`config.mk`:
```
export PLATFORM = ihp-sg13g2
export DESIGN_NAME = fp_compare_pipe
export DESIGN_NICKNAME = d
export VERILOG_FILES = /design/src/rtl/fp_compare_pipe.sv
export SDC_FILE = /design/constraint.sdc
export NUM_CORES = 1
export LEC_CHECK = 0
export BUFFER_PORTS_ARGS = -buffer_cell sg13g2_buf_4
export CELL_PAD_IN_SITES_DETAIL_PLACEMENT = 2
export CELL_PAD_IN_SITES_GLOBAL_PLACEMENT = 2
export CORE_MARGIN = 20
export CORE_UTILIZATION = 38
export CTS_BUF_LIST = sg13g2_buf_16
export CTS_CLUSTER_DIAMETER = 100
export DETAILED_ROUTE_END_ITERATION = 6
export PLACE_DENSITY_LB_ADDON = 0.05
export SLEW_MARGIN = 20
export SYNTH_ARGS = -nofsm -noshare
export SYNTH_HDL_FRONTEND = slang
export SYNTH_SLANG_ARGS = --single-unit
```
`constraint.sdc`:
```
create_clock -name clk -period 2.3 [get_ports clk]
set_clock_uncertainty 0.1 [all_clocks]
set_input_delay 0.115 -clock clk [delete_from_list [all_inputs] [get_ports clk]]
set_output_delay 0.115 -clock clk [all_outputs]
set_load 0.01 [all_outputs]
```
`src/rtl/fp_compare_pipe.sv`:
```
// Two-stage floating-point compare / min-max / classify unit with valid-ready handshake.
// Optional NaN-boxing of single operands (FLEN=64 only) is enabled by defining FP_COMPARE_NANBOX_EN.
`timescale 1ns/1ps
module fp_compare_pipe #(
  parameter int FLEN  = 32,
  parameter int TAG_W = 5
) (
  input  logic             clk,
  input  logic             reset_n,
  input  logic             flush,
  input  logic             in_valid,
  output logic             in_ready,
  input  logic [FLEN-1:0]  operand_a,
  input  logic [FLEN-1:0]  operand_b,
  input  logic             fmt,
  input  logic [2:0]       operation,
  input  logic [TAG_W-1:0] in_tag,
  output logic             out_valid,
  input  logic             out_ready,
  output logic [FLEN-1:0]  result,
  output logic             flag_nv,
  output logic [TAG_W-1:0] out_tag
);

  localparam logic [2:0]  OP_FEQ    = 3'b000;
  localparam logic [2:0]  OP_FLT    = 3'b001;
  localparam logic [2:0]  OP_FLE    = 3'b010;
  localparam logic [2:0]  OP_FMIN   = 3'b011;
  localparam logic [2:0]  OP_FMAX   = 3'b100;
  localparam logic [2:0]  OP_FCLASS = 3'b101;
  localparam logic [63:0] QNAN_S    = 64'h0000_0000_7FC0_0000;
  localparam logic [63:0] QNAN_D    = 64'h7FF8_0000_0000_0000;
  localparam logic        IS64      = (FLEN == 64);
`ifdef FP_COMPARE_NANBOX_EN
  localparam logic        BOX_EN    = IS64;
`else
  localparam logic        BOX_EN    = 1'b0;
`endif

  // One-hot class mask: bit0 -inf .. bit7 +inf, bit8 sNaN, bit9 qNaN.
  function automatic logic [9:0] classify(input logic [63:0] v, input logic dbl);
    logic sign, exp_ones, exp_zero, man_zero, quiet;
    logic [9:0] mask;
    if (dbl) begin
      sign = v[63]; exp_ones = &v[62:52]; exp_zero = ~|v[62:52];
      man_zero = ~|v[51:0]; quiet = v[51];
    end else begin
      sign = v[31]; exp_ones = &v[30:23]; exp_zero = ~|v[30:23];
      man_zero = ~|v[22:0]; quiet = v[22];
    end
    if (exp_ones && man_zero)      mask = sign ? 10'b00_0000_0001 : 10'b00_1000_0000;
    else if (exp_ones)             mask = quiet ? 10'b10_0000_0000 : 10'b01_0000_0000;
    else if (exp_zero && man_zero) mask = sign ? 10'b00_0000_1000 : 10'b00_0001_0000;
    else if (exp_zero)             mask = sign ? 10'b00_0000_0100 : 10'b00_0010_0000;
    else                           mask = sign ? 10'b00_0000_0010 : 10'b00_0100_0000;
    return mask;
  endfunction

  // A single operand that is not properly boxed reads as the canonical qNaN.
  function automatic logic [63:0] unbox(input logic [63:0] v, input logic dbl);
    logic [63:0] r;
    if (dbl)                                        r = v;
    else if (BOX_EN && (v[63:32] != 32'hFFFF_FFFF)) r = QNAN_S;
    else                                            r = {32'h0000_0000, v[31:0]};
    return r;
  endfunction

  function automatic logic [63:0] box(input logic [31:0] low);
    logic [63:0] r;
    if (BOX_EN) r = {32'hFFFF_FFFF, low};
    else        r = {32'h0000_0000, low};
    return r;
  endfunction

  logic        advance_s;
  logic        dbl_s;
  logic [63:0] a_dec_s, b_dec_s;

  logic             s1_valid_r;
  logic [2:0]       s1_op_r;
  logic [TAG_W-1:0] s1_tag_r;
  logic             s1_dbl_r;
  logic [63:0]      s1_a_r, s1_b_r;
  logic [9:0]       s1_cls_a_r, s1_cls_b_r;

  logic        sign_a_s, sign_b_s, nan_a_s, nan_b_s, snan_s, zero_both_s;
  logic        eq_s, lt_s, pick_a_s;
  logic [62:0] mag_a_s, mag_b_s;
  logic [63:0] mm_s, res_s;
  logic        nv_s;

  assign advance_s = !out_valid | out_ready;
  assign in_ready  = advance_s;

  // Front end: format select and NaN-box check ahead of the S1 register.
  always_comb begin
    dbl_s   = IS64 ? fmt : 1'b0;
    a_dec_s = unbox(64'(operand_a), dbl_s);
    b_dec_s = unbox(64'(operand_b), dbl_s);
  end

  // S1: decoded operands with their class masks.
  always_ff @(posedge clk or negedge reset_n) begin
    if (!reset_n) begin
      s1_valid_r <= 1'b0;
      s1_op_r    <= 3'b000;
      s1_tag_r   <= '0;
      s1_dbl_r   <= 1'b0;
      s1_a_r     <= 64'h0;
      s1_b_r     <= 64'h0;
      s1_cls_a_r <= 10'h000;
      s1_cls_b_r <= 10'h000;
    end else if (flush) begin
      s1_valid_r <= 1'b0;
    end else if (advance_s) begin
      s1_valid_r <= in_valid;
      if (in_valid) begin
        s1_op_r    <= operation;
        s1_tag_r   <= in_tag;
        s1_dbl_r   <= dbl_s;
        s1_a_r     <= a_dec_s;
        s1_b_r     <= b_dec_s;
        s1_cls_a_r <= classify(a_dec_s, dbl_s);
        s1_cls_b_r <= classify(b_dec_s, dbl_s);
      end
    end
  end

  // Sign-magnitude ordering and result selection from S1 contents.
  always_comb begin
    sign_a_s    = s1_dbl_r ? s1_a_r[63] : s1_a_r[31];
    sign_b_s    = s1_dbl_r ? s1_b_r[63] : s1_b_r[31];
    mag_a_s     = s1_dbl_r ? s1_a_r[62:0] : {32'h0000_0000, s1_a_r[30:0]};
    mag_b_s     = s1_dbl_r ? s1_b_r[62:0] : {32'h0000_0000, s1_b_r[30:0]};
    nan_a_s     = |s1_cls_a_r[9:8];
    nan_b_s     = |s1_cls_b_r[9:8];
    snan_s      = s1_cls_a_r[8] | s1_cls_b_r[8];
    zero_both_s = (|s1_cls_a_r[4:3]) & (|s1_cls_b_r[4:3]);
    eq_s        = zero_both_s | ((mag_a_s == mag_b_s) && (sign_a_s == sign_b_s));
    if (zero_both_s)               lt_s = 1'b0;
    else if (sign_a_s != sign_b_s) lt_s = sign_a_s;
    else if (sign_a_s)             lt_s = mag_a_s > mag_b_s;
    else                           lt_s = mag_a_s < mag_b_s;

    // On equal values the sign breaks the tie so that -0 < +0 for min/max only.
    if (s1_op_r == OP_FMIN) pick_a_s = lt_s | (eq_s & sign_a_s);
    else                    pick_a_s = (!lt_s & !eq_s) | (eq_s & !sign_a_s);

    if (nan_a_s && nan_b_s) mm_s = s1_dbl_r ? QNAN_D : QNAN_S;
    else if (nan_a_s)       mm_s = s1_b_r;
    else if (nan_b_s)       mm_s = s1_a_r;
    else                    mm_s = pick_a_s ? s1_a_r : s1_b_r;
    if (!s1_dbl_r) mm_s = box(mm_s[31:0]);
    else           mm_s = mm_s;

    res_s = 64'h0;
    nv_s  = 1'b0;
    case (s1_op_r)
      OP_FEQ: begin
        res_s = {63'h0, !nan_a_s && !nan_b_s && eq_s};
        nv_s  = snan_s;
      end
      OP_FLT: begin
        res_s = {63'h0, !nan_a_s && !nan_b_s && lt_s};
        nv_s  = nan_a_s | nan_b_s;
      end
      OP_FLE: begin
        res_s = {63'h0, !nan_a_s && !nan_b_s && (lt_s || eq_s)};
        nv_s  = nan_a_s | nan_b_s;
      end
      OP_FMIN, OP_FMAX: begin
        res_s = mm_s;
        nv_s  = snan_s;
      end
      OP_FCLASS: begin
        res_s = {54'h0, s1_cls_a_r};
        nv_s  = 1'b0;
      end
      default: begin
        res_s = 64'h0;
        nv_s  = 1'b0;
      end
    endcase
  end

  // S2: registered outputs, held while the consumer stalls.
  always_ff @(posedge clk or negedge reset_n) begin
    if (!reset_n) begin
      out_valid <= 1'b0;
      result    <= '0;
      flag_nv   <= 1'b0;
      out_tag   <= '0;
    end else if (flush) begin
      out_valid <= 1'b0;
    end else if (advance_s) begin
      out_valid <= s1_valid_r;
      if (s1_valid_r) begin
        result  <= FLEN'(res_s);
        flag_nv <= nv_s;
        out_tag <= s1_tag_r;
      end
    end
  end

endmodule

```
`ihp-sg13g2_excerpts/config.mk`:
```
# Some lines of ihp-sg13g2/config.mk
# A value set with ?= is a default, which the design's own settings replace.
export DONT_USE_CELLS += \
sg13g2_lgcp_1 \
sg13g2_sighold \
sg13g2_slgcp_1 \
sg13g2_dfrbp_2
export IO_PLACER_V ?= Metal2
export IO_PLACER_H ?= Metal3
export MIN_ROUTING_LAYER    ?= Metal2
export MAX_ROUTING_LAYER    ?= Metal5
```
`ihp-sg13g2_excerpts/tech.lef`:
```
# Some lines of ihp-sg13g2/lef/sg13g2_tech.lef
LAYER Metal1
  TYPE ROUTING ;
  DIRECTION HORIZONTAL ;
  PITCH 0.42 ;
  WIDTH 0.16 ;
END Metal1
LAYER Metal2
  TYPE ROUTING ;
  DIRECTION VERTICAL ;
  PITCH 0.48 ;
  WIDTH 0.20 ;
END Metal2
LAYER Metal3
  TYPE ROUTING ;
  DIRECTION HORIZONTAL ;
  PITCH 0.42 ;
  WIDTH 0.20 ;
END Metal3
LAYER Metal4
  TYPE ROUTING ;
  DIRECTION VERTICAL ;
  PITCH 0.48 ;
  WIDTH 0.20 ;
END Metal4
LAYER Metal5
  TYPE ROUTING ;
  DIRECTION HORIZONTAL ;
  PITCH 0.42 ;
  WIDTH 0.20 ;
END Metal5
# Some lines of ihp-sg13g2/lef/sg13g2_stdcell.lef
SITE CoreSite
  CLASS CORE ;
  SIZE 0.48 BY 3.78 ;
END CoreSite
```
`ihp-sg13g2_excerpts/setRC.tcl`:
```
# Some lines of ihp-sg13g2/setRC.tcl
# Resistance in kohm and capacitance in pF, per um of wire. Final timing uses extracted values instead.
set_layer_rc -layer Metal2 -resistance 2.53519E-03 -capacitance 1.69121E-04
set_layer_rc -layer Metal3 -resistance 1.54329E-03 -capacitance 1.82832E-04
set_layer_rc -layer Metal4 -resistance 6.31424E-04 -capacitance 1.66454E-04
set_layer_rc -layer Metal5 -resistance 6.84051E-04 -capacitance 8.57431E-05
set_wire_rc -signal -resistance 2.07259E-03 -capacitance 1.73072E-04
set_wire_rc -clock -resistance 2.48603E-03 -capacitance 1.44812E-04
```
`ihp-sg13g2_excerpts/cells.lib`:
```
/* An excerpt, not the whole library; the values are those that the flow read. Cells: for some kinds
   of gate, the type with the most total area after synthesis (run 1). It also covers part of the
   worst setup path after layout (run 1). Some of that path's arcs have their delay table, with only
   the index points near the path's slews and loads. Other cells, attributes and tables are omitted.
   */
/* ihp-sg13g2/lib/sg13g2_stdcell_typ_1p20V_25C.lib */
library (sg13g2_stdcell_typ_1p20V_25C) {
  delay_model : table_lookup;
  capacitive_load_unit (1,pf);
  leakage_power_unit : "1pW";
  time_unit : "1ns";
  voltage_unit : "1V";
  nom_temperature : 25;
  nom_voltage : 1.2;
  operating_conditions (sg13g2_stdcell_typ_1p20V_25C) {
    process : 1;
    temperature : 25;
    voltage : 1.2;
  }
  lu_table_template (TIMING_DELAY_7x7ds1) {
    variable_1 : input_net_transition;
    variable_2 : total_output_net_capacitance;
  }
  cell (sg13g2_and2_1) {
    area : 9.072;
    pin (X) {
      direction : "output";
      function : "(A*B)";
      max_capacitance : 0.3;
      timing () {
        related_pin : "B";
        timing_sense : positive_unate;
        timing_type : combinational;
        cell_rise (TIMING_DELAY_7x7ds1) {
          index_1 ("0.174, 0.3294");
          index_2 ("0.001, 0.0234");
          values ( \
            "0.12286, 0.19369", \
            "0.153264, 0.226618" \
          );
        }
      }
    }
    pin (A) {
      direction : "input";
      capacitance : 0.00254256;
    }
    pin (B) {
      direction : "input";
      capacitance : 0.00253612;
    }
  }
  cell (sg13g2_buf_8) {
    area : 23.5872;
    pin (X) {
      direction : "output";
      function : "A";
      max_capacitance : 2.4;
      timing () {
        related_pin : "A";
        timing_sense : positive_unate;
        timing_type : combinational;
        cell_rise (TIMING_DELAY_7x7ds1) {
          index_1 ("0.0186, 0.0966");
          index_2 ("0.001, 0.1872");
          values ( \
            "0.0558704, 0.128711", \
            "0.0936785, 0.167695" \
          );
        }
      }
    }
    pin (A) {
      direction : "input";
      capacitance : 0.00856578;
    }
  }
  cell (sg13g2_dfrbpq_1) {
    area : 48.9888;
    cell_leakage_power : 510.516;
    pin (Q) {
      direction : "output";
      function : "IQ";
      max_capacitance : 0.3;
      timing () {
        related_pin : "CLK";
        timing_sense : non_unate;
        timing_type : rising_edge;
        cell_rise (TIMING_DELAY_7x7ds1) {
          index_1 ("0.0186, 0.0966");
          index_2 ("0.0234, 0.039");
          values ( \
            "0.221556, 0.264872", \
            "0.259702, 0.303134" \
          );
        }
      }
    }
    pin (CLK) {
      direction : "input";
      capacitance : 0.00276968;
    }
    pin (D) {
      direction : "input";
      capacitance : 0.00141962;
    }
    pin (RESET_B) {
      direction : "input";
      capacitance : 0.00508666;
    }
    ff (IQ,IQN) {
      clear : "RESET_B'";
      clocked_on : "CLK";
      next_state : "D";
    }
  }
  cell (sg13g2_mux2_1) {
    area : 18.144;
    cell_leakage_power : 246.339;
    pin (X) {
      direction : "output";
      function : "(!S*A0)+(S*A1)";
      max_capacitance : 0.3;
    }
    pin (A0) {
      direction : "input";
      capacitance : 0.00278055;
    }
    pin (A1) {
      direction : "input";
      capacitance : 0.00288461;
    }
    pin (S) {
      direction : "input";
      capacitance : 0.00505031;
    }
  }
  cell (sg13g2_nor4_2) {
    area : 21.7728;
    pin (Y) {
      direction : "output";
      function : "!(A+B+C+D)";
      max_capacitance : 0.6;
      timing () {
        related_pin : "A";
        timing_sense : negative_unate;
        timing_type : combinational;
        cell_rise (TIMING_DELAY_7x7ds1) {
          index_1 ("0.0186, 0.0966");
          index_2 ("0.001, 0.0468");
          values ( \
            "0.111204, 0.386114", \
            "0.13666, 0.41212" \
          );
        }
      }
    }
    pin (A) {
      direction : "input";
      capacitance : 0.00575888;
    }
    pin (B) {
      direction : "input";
      capacitance : 0.00571716;
    }
    pin (C) {
      direction : "input";
      capacitance : 0.00567206;
    }
    pin (D) {
      direction : "input";
      capacitance : 0.00553397;
    }
  }
  cell (sg13g2_o21ai_1) {
    area : 9.072;
    cell_leakage_power : 126.64;
    pin (Y) {
      direction : "output";
      function : "!((A1+A2)*B1)";
      max_capacitance : 0.3;
    }
    pin (A1) {
      direction : "input";
      capacitance : 0.00337155;
    }
    pin (A2) {
      direction : "input";
      capacitance : 0.0033406;
    }
    pin (B1) {
      direction : "input";
      capacitance : 0.00320963;
    }
  }
}
```
* The excerpt's cells in the synthesized netlist (run 1)
** Instances and area
- dfrbpq_1 :: number 126, total area 6172.6 µm²
- mux2_1 :: number 59, total area 1070.5 µm²
- o21ai_1 :: number 77, total area 698.5 µm²
- and2_1 :: number 28, total area 254.0 µm²
- nor4_2 :: number 2, total area 43.5 µm²
- other types (26) :: number 409, total area 3871.9 µm²
- all cells :: number 701, total area 12111.0 µm²

* Slew, load and delay along the final worst setup path (run 1)
With extracted wires. A load is pins plus wire; the timer also models wire resistance, so a delay can differ from the table's value at that load.
** Launch
- Path kind :: flip-flop to flip-flop
- Clock arrival at the launching flip-flop :: 0.2878 ns
** Arc by arc
- dfrbpq_1 :: arc CLK -> Q, transitions rise -> rise, wire delay to the input 0.0000 ns, input transition 0.0207 ns, load 0.0262 pF, cell delay 0.2301 ns, output arrival 0.5180 ns
- nand2b_1 :: arc A_N -> Y, transitions rise -> rise, wire delay to the input 0.0004 ns, input transition 0.1123 ns, load 0.0045 pF, cell delay 0.1001 ns, output arrival 0.6185 ns
- o21ai_1 :: arc B1 -> Y, transitions rise -> fall, wire delay to the input 0.0000 ns, input transition 0.0466 ns, load 0.0148 pF, cell delay 0.1003 ns, output arrival 0.7188 ns
- buf_2 :: arc A -> X, transitions fall -> fall, wire delay to the input 0.0002 ns, input transition 0.1086 ns, load 0.0127 pF, cell delay 0.1171 ns, output arrival 0.8361 ns
- nor4_2 :: arc A -> Y, transitions fall -> rise, wire delay to the input 0.0002 ns, input transition 0.0342 ns, load 0.0194 pF, cell delay 0.2266 ns, output arrival 1.0628 ns
- and2_1 :: arc B -> X, transitions rise -> rise, wire delay to the input 0.0005 ns, input transition 0.2195 ns, load 0.0160 pF, cell delay 0.1797 ns, output arrival 1.2430 ns
- nand4_1 :: arc D -> Y, transitions rise -> fall, wire delay to the input 0.0003 ns, input transition 0.0783 ns, load 0.0130 pF, cell delay 0.1989 ns, output arrival 1.4422 ns
- nand3_1 :: arc C -> Y, transitions fall -> rise, wire delay to the input 0.0002 ns, input transition 0.1893 ns, load 0.0144 pF, cell delay 0.1410 ns, output arrival 1.5834 ns
- nor2_2 :: arc B -> Y, transitions rise -> fall, wire delay to the input 0.0002 ns, input transition 0.1052 ns, load 0.0134 pF, cell delay 0.0675 ns, output arrival 1.6512 ns
- mux4_1 :: arc S1 -> X, transitions fall -> rise, wire delay to the input 0.0002 ns, input transition 0.0568 ns, load 0.0201 pF, cell delay 0.1782 ns, output arrival 1.8295 ns
- buf_4 :: arc A -> X, transitions rise -> rise, wire delay to the input 0.0002 ns, input transition 0.1032 ns, load 0.0386 pF, cell delay 0.1460 ns, output arrival 1.9757 ns
- buf_8 :: arc A -> X, transitions rise -> rise, wire delay to the input 0.0008 ns, input transition 0.0556 ns, load 0.0407 pF, cell delay 0.0892 ns, output arrival 2.0658 ns
- nand4_1 :: arc D -> Y, transitions rise -> fall, wire delay to the input 0.0006 ns, input transition 0.0339 ns, load 0.0093 pF, cell delay 0.1542 ns, output arrival 2.2206 ns
- nand3_1 :: arc B -> Y, transitions fall -> rise, wire delay to the input 0.0001 ns, input transition 0.1461 ns, load 0.0057 pF, cell delay 0.0859 ns, output arrival 2.3066 ns
** At the end point
- Data arrival time :: 2.3067 ns
- Data required time :: 2.3570 ns
- Slack :: 0.0503 ns

==> results of run 1 <==
-- synthesized netlist by cell type (all sizes together) --
cell,n,area (µm²)
dfrbpq,126,6170
o21ai,77,699
nand2,73,530
mux2,59,1070
nand4,52,566
buf,44,370
nand3,39,354
and2,28,254
inv,27,147
nand2b,25,227
nor4,23,272
nor2,21,156
nor2b,18,163
nor3,18,178
a21o,15,191
xor2,11,160
a21oi,10,90.7
xnor2,9,131
a221oi,8,116
or2,5,45.4
or3,3,38.1
or4,3,43.5
a22oi,2,21.7
mux4,2,76.2
and3,1,12.7
and4,1,14.5
nand3b,1,12.7
-- timing repair --
item,in CTS,in global routing
pin swaps,0,10
gates resized for setup,1,6
setup endpoints to repair,4,30
endpoints found under the hold margin,87,0
setup buffers,0,19
hold buffers,74,0
-- power by group through the flow --
| stage | Combinational, mW | Sequential, mW | Clock, mW |
|---|---|---|---|
| 4_1_cts | 1.28 | 3.68 | 4.12 |
| 5_1_grt | 1.44 | 3.72 | 4.27 |
| 3_3_place_gp | 1.15 | 3.67 | 0 |
| 2_1_floorplan | 0.605 | 3.63 | 0 |
| 6_report | 1.33 | 3.69 | 4.15 |
| 3_5_place_dp | 1.19 | 3.69 | 0 |
-- flip-flops by register name (all words and copies together) (netlist names), 3 cells and up --
signal / cells
s1_tag_r: 5
result: 32
s1_a_r: 32
s1_cls_a_r: 10
out_tag: 5
s1_b_r: 32
s1_op_r: 3
s1_cls_b_r: 4
-- kinds of logic (layout without fill, tap and decap cells) --
logic type,count (synthesis),after routing,synth area share [%]
AO/OA/AOI/OAI,112,112,9.23
XOR/XNOR,20,20,2.40
buffers and inverters,71,373,4.27
flip-flops,126,126,51.0
multiplexers,61,61,9.47
AND/OR/NAND/NOR,311,311,23.7
-- worst min-delay path, cell delays in order --
cell	delay, ns
buf_4	0.06
nand2b_1	0.11
a21oi_1	0.08
-- layer usage --
metal	share of wire, %	vias to the layer above	GRT usage [%]
Metal5	0	-	0
Metal4	3.4	0	0.368
Metal3	41	170	15.6
Metal2	56	3376	29.2
Metal1	-	3214	-
-- area by class of cell --
class / count / area share [%]
flip-flops and latches: 126 / 34.8
multi-input cells: 504 / 30.6
repair buffers: 295 / 21.1
clock buffers: 49 / 12.5
inverters: 27 / 0.828
clock inverters: 2 / 0.0614
-- cells in the final DEF, fill, tap and decap left out, drive strengths merged --
cell and n:
nand3 39, nand2b 25, xor2 11, a21oi 10
o21ai 77, xnor2 9, dfrbpq 126, buf 270
or4 3, or2 5, dlygate4sd3 74, nor2b 18
mux4 2, or3 3, a22oi 2, and4 1
and2 28, nand4 52, inv 29, mux2 59
nand3b 1, and3 1, nor3 18, a221oi 8
nor4 23, nor2 21, nand2 73, a21o 15
-- path summary, 6_finish.rpt --
path	endpoint	cells past startpoint	startpoint	slack [ns]
worst min register to register	s1_cls_b_r[3]$_DFFE_PN0P_	2	s1_cls_b_r[3]$_DFFE_PN0P_	0.18
max in group asynchronous	s1_b_r[11]$_DFFE_PN0P_	3	reset_n	1.50
worst max-delay path	result[30]$_DFFE_PN0P_	13	s1_b_r[19]$_DFFE_PN0P_	0.05
worst max register to register	result[30]$_DFFE_PN0P_	13	s1_b_r[19]$_DFFE_PN0P_	0.05
worst min-delay path	out_valid$_DFFE_PN0P_	3	out_ready	0.02
min in group asynchronous	out_valid$_DFFE_PN0P_	2	reset_n	0.13
==> impl_metrics.yaml, run 1 <==
detailed_routing:
  vias: 6760
  drc: 0
  drt_iter0_markers: 410
  dr.pass1.iters: 4
  wl_metal4_um: 1350
  wl_per_cell_um: 39.7
  final_antenna_net_count: 0
  wl_metal2_um: 22100
  drt_wl_total_um: 39800
  wl_metal3_um: 16300
  viasPerCell: 6.74
layout:
  fillCellCount: 1751
  seq_area_um2: 6180
  antenna_cells: 0
  multiInputGateArea_um2: 5430
  num-nets-final: 1081
  fin_area_um2: 17700
  fin_cells: 1003
  drive_gt1_share_pct: 18.8
  syn_to_final_growth_pct: 46.5
  final_core_util_pct: 57.3
die:
  initial_utilization_pct: 39.1
  coreArea_um2: 31000
  ios: 118
  die_x_um: 219
  taps: 0
  row_count: 46
  die_height_um: 219
  die_area_um2: 47800
critical_path:
  arrival_ns: 2.31
  max_stage_delay_ns: 0.23
  critPathCaptureType: "flip-flop"
  cp.required_ns: 2.36
  cp_num_buf_inv: 3
  critPathTopFamily: "simple AND/OR/NAND/NOR gates"
  crit_fanout: 8
  path_class: "reg2reg"
  path_cells: "nand2b_1, o21ai_1, buf_2, nor4_2, and2_1, nand4_1, nand3_1, nor2_2, mux4_1, buf_4, buf_8, nand4_1, nand3_1"
  startpoint_type: "flip-flop"
  cp_slowest_cell: "dfrbpq_1"
global_routing:
  grt_pass1_vias: 7152
  antenna_found_initial: 0
  grt_start_max_net_pins: 17
  grt_pass1_wl_um: 58100
  gr-total-overflow: 0
  grtUsageTotal_pct: 10.9
outcome:
  violations: "max-fanout violations"
  status: "finished, violations left"
power:
  power_mw: 9.17
  clkPwrFrac_pct: 45.2
  p_sw_share_pct: 21.1
  seqPwrFrac_pct: 40.2
  p_leak_nw: 985
  intPower_mw: 7.23
  switching_power_mw: 1.93
  powerDensity_nw_per_um2: 517
  ir_drop_uv: 11200
  p_comb_share_pct: 14.5
synth:
  synth_nets: 779
  avgSynthCellArea_um2: 17.3
  syn_inst: 701
  yosysWarningCount: 1
  netlist-cell-type-count: 31
  synth_area_um2: 12100
  ys_seq_area_share_pct: 51.0
  synth-seq-cells: 126
clock_tree:
  clockRootBuffer: "buf_16"
  cts_num_sinks: 126
  cts_max_path_buffers: 3
  clkTransAtPathRegs_ns: 0.02
  h-tree-depth: 5
  cts_tree: "done"
  numCtsBuffers: 49
  insertion_delay_ns: 0.29
sta:
  setup_viol_count_final: 0
  slew_violations: 0
  setup_tns_ns: 0
  period_minus_slack_ns: 2.25
  worst_slew_pin_slew_ns: 0.424
  fanout_violations: 1
  relSlewSlack_pct: 83.1
  layout_setup_ws_ns: 0.0503
  hold_viol: 0
  timing.hold.ws_ns: 0.0242
  post-route-period-util_pct: 97.8
  fmax_mhz: 445
job:
  drv_cap: 0
placement:
  dpl.hpwl_um: 27400
  numPlacedInstances: 859
  finalWeightedCongestion: 0.539
  placed_area_um2: 14100
  io_buffers: 116
  place_worst_setup_slack_ns: 0.0159
worst_hold_path:
  hold_path_class: "in2reg"
Note: power is estimated with default switching activity, not from simulation.
==> run 2: changes to the inputs <==
ABC_AREA = 1   (was default)
CORE_UTILIZATION = 36   (was 38)
==> run 2 against run 1 <==
Effect of this change:
- the run ends with max-fanout violations, negative setup slack unresolved
- largest power group unchanged
- combinational power grew 5%
- via count shrank 1.5%
- worst setup slack worse by 0.058 ns
- critical path depth up 10
- sequential power is 4% lower
- first-iteration DRC count shrank 38%
- area after synthesis is 3.1% lower
- utilization fell by 2.5 points
- die area up 1.9%
- critical endpoint is now result[16]$_DFFE_PN0P_
- total power shrank 1.5%
==> impl_metrics.yaml, run 2 <==
outcome:
  status: "finished, violations left"
  violations: "max-fanout violations, negative setup slack"
layout:
  biggestRegsByFlops: "result x32, s1_a_r x32, s1_b_r x32"
  syn_to_final_growth_pct: 49.4
  multiInputGateArea_um2: 4600
  num-nets-final: 1197
  final_common_cell: "nand2_1"
  antenna_cells: 0
  layout_common_cells: "nand2_1, inv_1, buf_4"
  drive_gt1_share_pct: 20.9
  fillCellCount: 1923
  seq_area_um2: 6180
global_routing:
  gr-total-overflow: 0
  grt_pass1_vias: 7346
  grt_start_max_net_pins: 17
  antenna_found_initial: 0
  grt_pass1_wl_um: 54000
  grtUsageTotal_pct: 9.75
die:
  initial_utilization_pct: 36.7
  die_area_um2: 48600
  die_x_um: 221
  row_count: 47
  ios: 118
  coreArea_um2: 32000
  taps: 0
  die_height_um: 221
critical_path:
  cp.required_ns: 2.37
  cp_slowest_cell: "dfrbpq_1"
  path_cells: "inv_4, nand2_1, o21ai_1, nor3_2, nand4_1, buf_2, nor2_2, buf_1, nand4_1, buf_2, o21ai_1, nand2_1, nand2_1, nand2_1, nand3_1, buf_4, nand2_2, buf_8, buf_1, buf_8, a21oi_2, o21ai_1, nand2_1"
  r2r_start: "s1_b_r[14]$_DFFE_PN0P_"
  max_stage_delay_ns: 0.19
  regToRegEndpoint: "result[16]$_DFFE_PN0P_"
  crit_path_frequent_cell: "nand2_1"
  path_class: "reg2reg"
  startpoint_type: "flip-flop"
  r2r_cells: 23
  r2r_slack_ns: -0.007
  critPathCaptureType: "flip-flop"
  arrival_ns: 2.38
  crit_fanout: 7
detailed_routing:
  final_antenna_net_count: 0
  drt_wl_total_um: 35500
  viasPerCell: 5.95
  drc: 0
  drt_iter0_markers: 253
  dr.pass1.iters: 6
  vias: 6661
  wl_metal3_um: 14400
  wl_per_cell_um: 31.7
  wl_metal4_um: 522
  wl_metal2_um: 20500
sta:
  fanout_violations: 1
  layout_setup_ws_ns: -0.00732
  setup_viol_count_final: 1
  slew_violations: 0
  post-route-period-util_pct: 100
  fmax_mhz: 433
  grt_setup_unrepaired: "yes"
  setup_tns_ns: -0.00732
  hold_viol: 0
  period_minus_slack_ns: 2.31
  relSlewSlack_pct: 82.5
  worst_slew_pin_slew_ns: 0.439
  timing.hold.ws_ns: 0.164
synth:
  synth_ff_type: "dfrbpq_1"
  netlist_top_cells_area: "dfrbpq_1, nand2_1, o21ai_1, inv_1, a21oi_1"
  avgSynthCellArea_um2: 14.4
  yosys-top-cells-count: "nand2_1, dfrbpq_1, inv_1"
  synth_nets: 892
  yosysTopAreaCellShare_pct: 52.6
  synth_largest_area_cell: "dfrbpq_1"
  synth_area_um2: 11700
  syn_inst: 814
  netlist-cell-type-count: 31
  yosysWarningCount: 1
  synth.most_common_cell: "nand2_1"
  synth-seq-cells: 126
  ys_seq_area_share_pct: 52.6
job:
  drv_cap: 0
power:
  p_leak_nw: 1040
  ir_drop_uv: 9110
  power_mw: 9.03
  powerDensity_nw_per_um2: 515
worst_hold_path:
  whs_path_depth: 4
  whs_endpoint: "s1_valid_r$_DFFE_PN0P_"
  min_from: "in_valid"
  hold_path_class: "in2reg"
clock_tree:
  cts_tree: "done"
  cts_num_sinks: 126
  numCtsBuffers: 49
  insertion_delay_ns: 0.29
  clkTransAtPathRegs_ns: 0.02
  h-tree-depth: 5
  cts_max_path_buffers: 3
  clockRootBuffer: "buf_16"
placement:
  finalWeightedCongestion: 0.531
  io_buffers: 116
  dpl.hpwl_um: 25800
  place_worst_setup_slack_ns: -0.0429
==> run 2: cell count changes after synthesis, moves of 9 or more <==
| cell | previous run | this run |
|---|---|---|
| inv_1 | 27 | 125 |
| a22oi_1 | 2 | 11 |
| mux2_1 | 59 | 2 |
| nand2b_1 | 25 | 11 |
| a21o_1 | 15 | 2 |
| xor2_1 | 11 | 1 |
| a21oi_1 | 10 | 72 |
| nor2_1 | 20 | 77 |
| nand4_1 | 52 | 14 |
| and2_1 | 28 | 2 |
| nand2_1 | 73 | 153 |
| nor4_1 | 21 | 10 |
==> run 2: report_power, final <==
part           internal, mW  switching (mW)
Clock                  3.08            1.00
Combinational         0.671           0.719
Sequential             3.39           0.166
Total                  7.14            1.89
==> run 2: cell type report <==
class / count / share of cell area (%)
flip-flops and latches: 126 / 35.3
clock buffers: 49 / 12.7
multi-input cells: 521 / 26.2
clock inverters: 2 / 0.0621
inverters: 132 / 4.26
repair buffers: 289 / 21.5
==> run 2: repair_timing <==
item                       in CTS  in global routing
resized for setup              12                 35
pin swaps                       4                 16
setup buffers                  12                  8
setup endpoints to repair      18                 32
hold endpoints to repair       84                  0
hold buffers                   75                  0
==> run 2: worst max path at each step <==
stage	start	endpoint	slack, ns	depth (start not counted)
detailed placement	s1_a_r[0]$_DFFE_PN0P_	result[4]$_DFFE_PN0P_	-0.04	17
floorplan	s1_b_r[14]$_DFFE_PN0P_	result[26]$_DFFE_PN0P_	0.53	23
finish	s1_b_r[14]$_DFFE_PN0P_	result[16]$_DFFE_PN0P_	-0.007	23
CTS	s1_a_r[25]$_DFFE_PN0P_	result[31]$_DFFE_PN0P_	-0.002	18
global route	s1_a_r[26]$_DFFE_PN0P_	result[23]$_DFFE_PN0P_	-0.20	24
global placement	s1_b_r[14]$_DFFE_PN0P_	result[28]$_DFFE_PN0P_	0.06	19
==> run 2: cell families (layout without fill, tap and decap cells) <==
group,Yosys count,count (layout),share of synthesized area (%)
multiplexers,2,2,0.309
XOR/XNOR,2,2,0.247
AO/OA/AOI/OAI,173,173,13.9
flip-flops,126,126,52.6
AND/OR/NAND/NOR,344,344,23.9
buffers and inverters,167,472,9.01
==> run 2: metal layers <==
layer   global-route usage (%)  share of wire [%]  vias to the layer above
Metal1                       -                  -                     3361
Metal4                   0.164                1.5                        3
Metal2                    25.9                 58                     3225
Metal5                       0               0.16                        -
Metal3                    14.3                 41                       72
==> run 2: critical path, delay by kind of cell, from the launching register on <==
| family | cells | cell delay (ns) |
|---|---|---|
| AOI/OAI and AO/OA | 4 | 0.34 |
| DFF | 1 | 0.19 |
| buffers and inverters | 8 | 0.76 |
| and+or+nand+nor | 11 | 0.79 |
==> run 2: through the flow <==
step | instances | area [µm²] | utilization (%)
global route | 1119 | 17500 | 54.8
floorplan | 814 | 11700 | -
CTS | 1115 | 17300 | 54.2
finish | 1119 | 17500 | 54.8
detailed placement | 977 | 13700 | 43.0
global placement | 977 | 13700 | 43.0
==> run 3: changes to the inputs <==
REMOVE_ABC_BUFFERS = 1   (was default)
==> run 3 against run 2 <==
Effect of this change:
- the flow finishes with violations (max-fanout violations)
- worst setup slack better by 0.054 ns
- sequential power about the same
- register-to-register slack gained 0.05 ns
- highest routed layer is now Metal4
==> impl_metrics.yaml, run 3 (synthesis results as in run 2) <==
outcome:
  status: "finished, violations left"
  violations: "max-fanout violations"
sta:
  period_minus_slack_ns: 2.25
  post-route-period-util_pct: 98.0
  setup_tns_ns: 0
  fmax_mhz: 444
  fanout_violations: 1
  relSlewSlack_pct: 83.6
  slew_violations: 0
  hold_viol: 0
  setup_viol_count_final: 0
  grt_setup_unrepaired: "yes"
  worst_slew_pin_slew_ns: 0.412
critical_path:
  critPathTopFamily: "simple AND/OR/NAND/NOR gates"
  arrival_ns: 2.32
  path_class: "reg2reg"
  startpoint_type: "flip-flop"
  r2r_slack_ns: 0.05
  crit_path_frequent_cell: "nand2_2"
  crit_end: "result[23]$_DFFE_PN0P_"
  crit_fanout: 8
  max_stage_delay_ns: 0.19
  critPathLaunch: "s1_a_r[26]$_DFFE_PN0P_"
  regToRegEndpoint: "result[23]$_DFFE_PN0P_"
  cp_slowest_cell: "dfrbpq_2"
  path_cells: "inv_4, nand2_2, o21ai_1, nor4_2, nand3b_1, buf_4, nor2_2, nand4_1, buf_1, nand2_2, nand2_2, nand2_2, nand2_2, nand2_2, nand3_1, nand2_2, buf_8, buf_4, nand3_1, nand3_1, nand2_1"
  r2r_start: "s1_a_r[26]$_DFFE_PN0P_"
  critPathCaptureType: "flip-flop"
  cp_num_buf_inv: 5
  cp.required_ns: 2.37
  cp.depth: 21
  r2r_cells: 21
clock_tree:
  h-tree-depth: 5
  clockRootBuffer: "buf_16"
  numCtsBuffers: 49
  insertion_delay_ns: 0.29
  clkTransAtPathRegs_ns: 0.02
  cts_num_sinks: 126
  cts_max_path_buffers: 3
  cts_tree: "done"
die:
  initial_utilization_pct: 36.7
  ios: 118
  die_area_um2: 48600
  die_x_um: 221
  row_count: 47
  taps: 0
  coreArea_um2: 32000
  die_height_um: 221
power:
  p_leak_nw: 1050
  powerDensity_nw_per_um2: 518
  ir_drop_uv: 19400
job:
  drv_cap: 0
worst_hold_path:
  hold_path_class: "reg2reg"
layout:
  drive_gt1_share_pct: 21.0
  antenna_cells: 0
  syn_to_final_growth_pct: 48.9
  layout_common_cells: "nand2_1, inv_1, buf_4"
  num-nets-final: 1185
  fin_cells: 1107
  final_common_cell: "nand2_1"
  fillCellCount: 1927
  biggestRegsByFlops: "result x32, s1_a_r x32, s1_b_r x32"
global_routing:
  gr-total-overflow: 0
  grt_pass1_vias: 7207
  grt_start_max_net_pins: 17
  grt_pass1_wl_um: 53200
  antenna_found_initial: 0
  grtUsageTotal_pct: 9.64
detailed_routing:
  dr.pass1.iters: 4
  drt_iter0_markers: 227
  drt_wl_total_um: 34800
  wl_per_cell_um: 31.4
  vias: 6490
  drc: 0
  final_antenna_net_count: 0
  viasPerCell: 5.86
placement:
  io_buffers: 116
  finalWeightedCongestion: 0.513
  numPlacedInstances: 970
  dpl.hpwl_um: 25300
==> run 3: cell types whose count changed in the layout (fill, tap and decap cells not counted), moves of 2 or more <==
cell / before / now
buf_1: 78 / 70
nand2_1: 142 / 135
nand2_2: 13 / 20
buf_2: 9 / 4
a21oi_1: 67 / 70
a21oi_2: 9 / 6
nor2_1: 73 / 76
nor2_2: 6 / 3
dfrbpq_1: 120 / 118
dfrbpq_2: 6 / 8
==> run 3: how the worst min path moves through the flow <==
stage | startpoint | endpoint | slack, ns | cells after the start
2_1_floorplan | reset_n | flag_nv$_DFFE_PN0P_ | 0.11 | 0
3_3_place_gp | s1_tag_r[0]$_DFFE_PN0P_ | out_tag[0]$_DFFE_PN0P_ | 0.17 | 2
3_5_place_dp | s1_cls_a_r[0]$_DFFE_PN0P_ | s1_cls_a_r[0]$_DFFE_PN0P_ | 0.19 | 2
4_1_cts | s1_cls_a_r[0]$_DFFE_PN0P_ | s1_cls_a_r[0]$_DFFE_PN0P_ | 0.19 | 2
5_1_grt | s1_cls_b_r[3]$_DFFE_PN0P_ | s1_cls_b_r[3]$_DFFE_PN0P_ | 0.20 | 2
6_report | s1_cls_b_r[3]$_DFFE_PN0P_ | s1_cls_b_r[3]$_DFFE_PN0P_ | 0.19 | 2
==> run 3: metrics by stage <==
step	total power [mW]	util, %	hold slack (ns)	area [µm²]	worst slack (ns)
global placement	4.69	43.0	0.174	13700	0.0838
floorplan	4.08	-	0.112	11400	-1.23
detailed placement	4.75	43.0	0.186	13700	-0.0308
global route	9.36	54.6	0.202	17500	-0.117
CTS	8.97	53.8	0.192	17200	0.00197
finish	9.06	54.6	0.190	17500	0.0465
==> run 3: per-layer routing <==
metal | vias up | track usage, % | wire length, µm
Metal5 | - | 0 | 0
Metal2 | 3067 | 25.4 | 19700
Metal4 | 0 | 0.283 | 674
Metal3 | 83 | 14.2 | 14400
Metal1 | 3340 | - | -
==> run 3: area by class of cell <==
cell class                 count  area [µm²]  share of cell area (%)
sequential                   126        6190                    35.4
multi-input combinational    521        4590                    26.3
timing repair buffer         277        3700                    21.2
clock buffer                  49        2220                    12.7
inverter                     132         757                    4.33
clock inverter                 2        10.9                  0.0623
==> run 3: where the power goes <==
| group | internal [mW] | total [mW] | switching, mW |
|---|---|---|---|
| registers | 3.39 | 3.56 | 0.166 |
| clock network | 3.08 | 4.11 | 1.02 |
| logic | 0.679 | 1.39 | 0.713 |
==> run 3: timing repair <==
| item | CTS | global route |
|---|---|---|
| setup endpoints to repair | 2 | 32 |
| setup buffers | 0 | 11 |
| pin swaps | 3 | 25 |
| resized for setup | 2 | 44 |
| endpoints found under the hold margin | 84 | 0 |
| hold buffers | 75 | 0 |
==> run 3: worst register-to-register path, stage delays in order, from the launching register on <==
cell and delay [ns]:
dfrbpq_2 0.19, inv_4 0.03, nand2_2 0.04, o21ai_1 0.06, nor4_2 0.19, nand3b_1 0.13
buf_4 0.10, nor2_2 0.07, nand4_1 0.17, buf_1 0.12, nand2_2 0.04, nand2_2 0.05
nand2_2 0.06, nand2_2 0.06, nand2_2 0.03, nand3_1 0.15, nand2_2 0.10, buf_8 0.10
buf_4 0.12, nand3_1 0.10, nand3_1 0.08, nand2_1 0.06
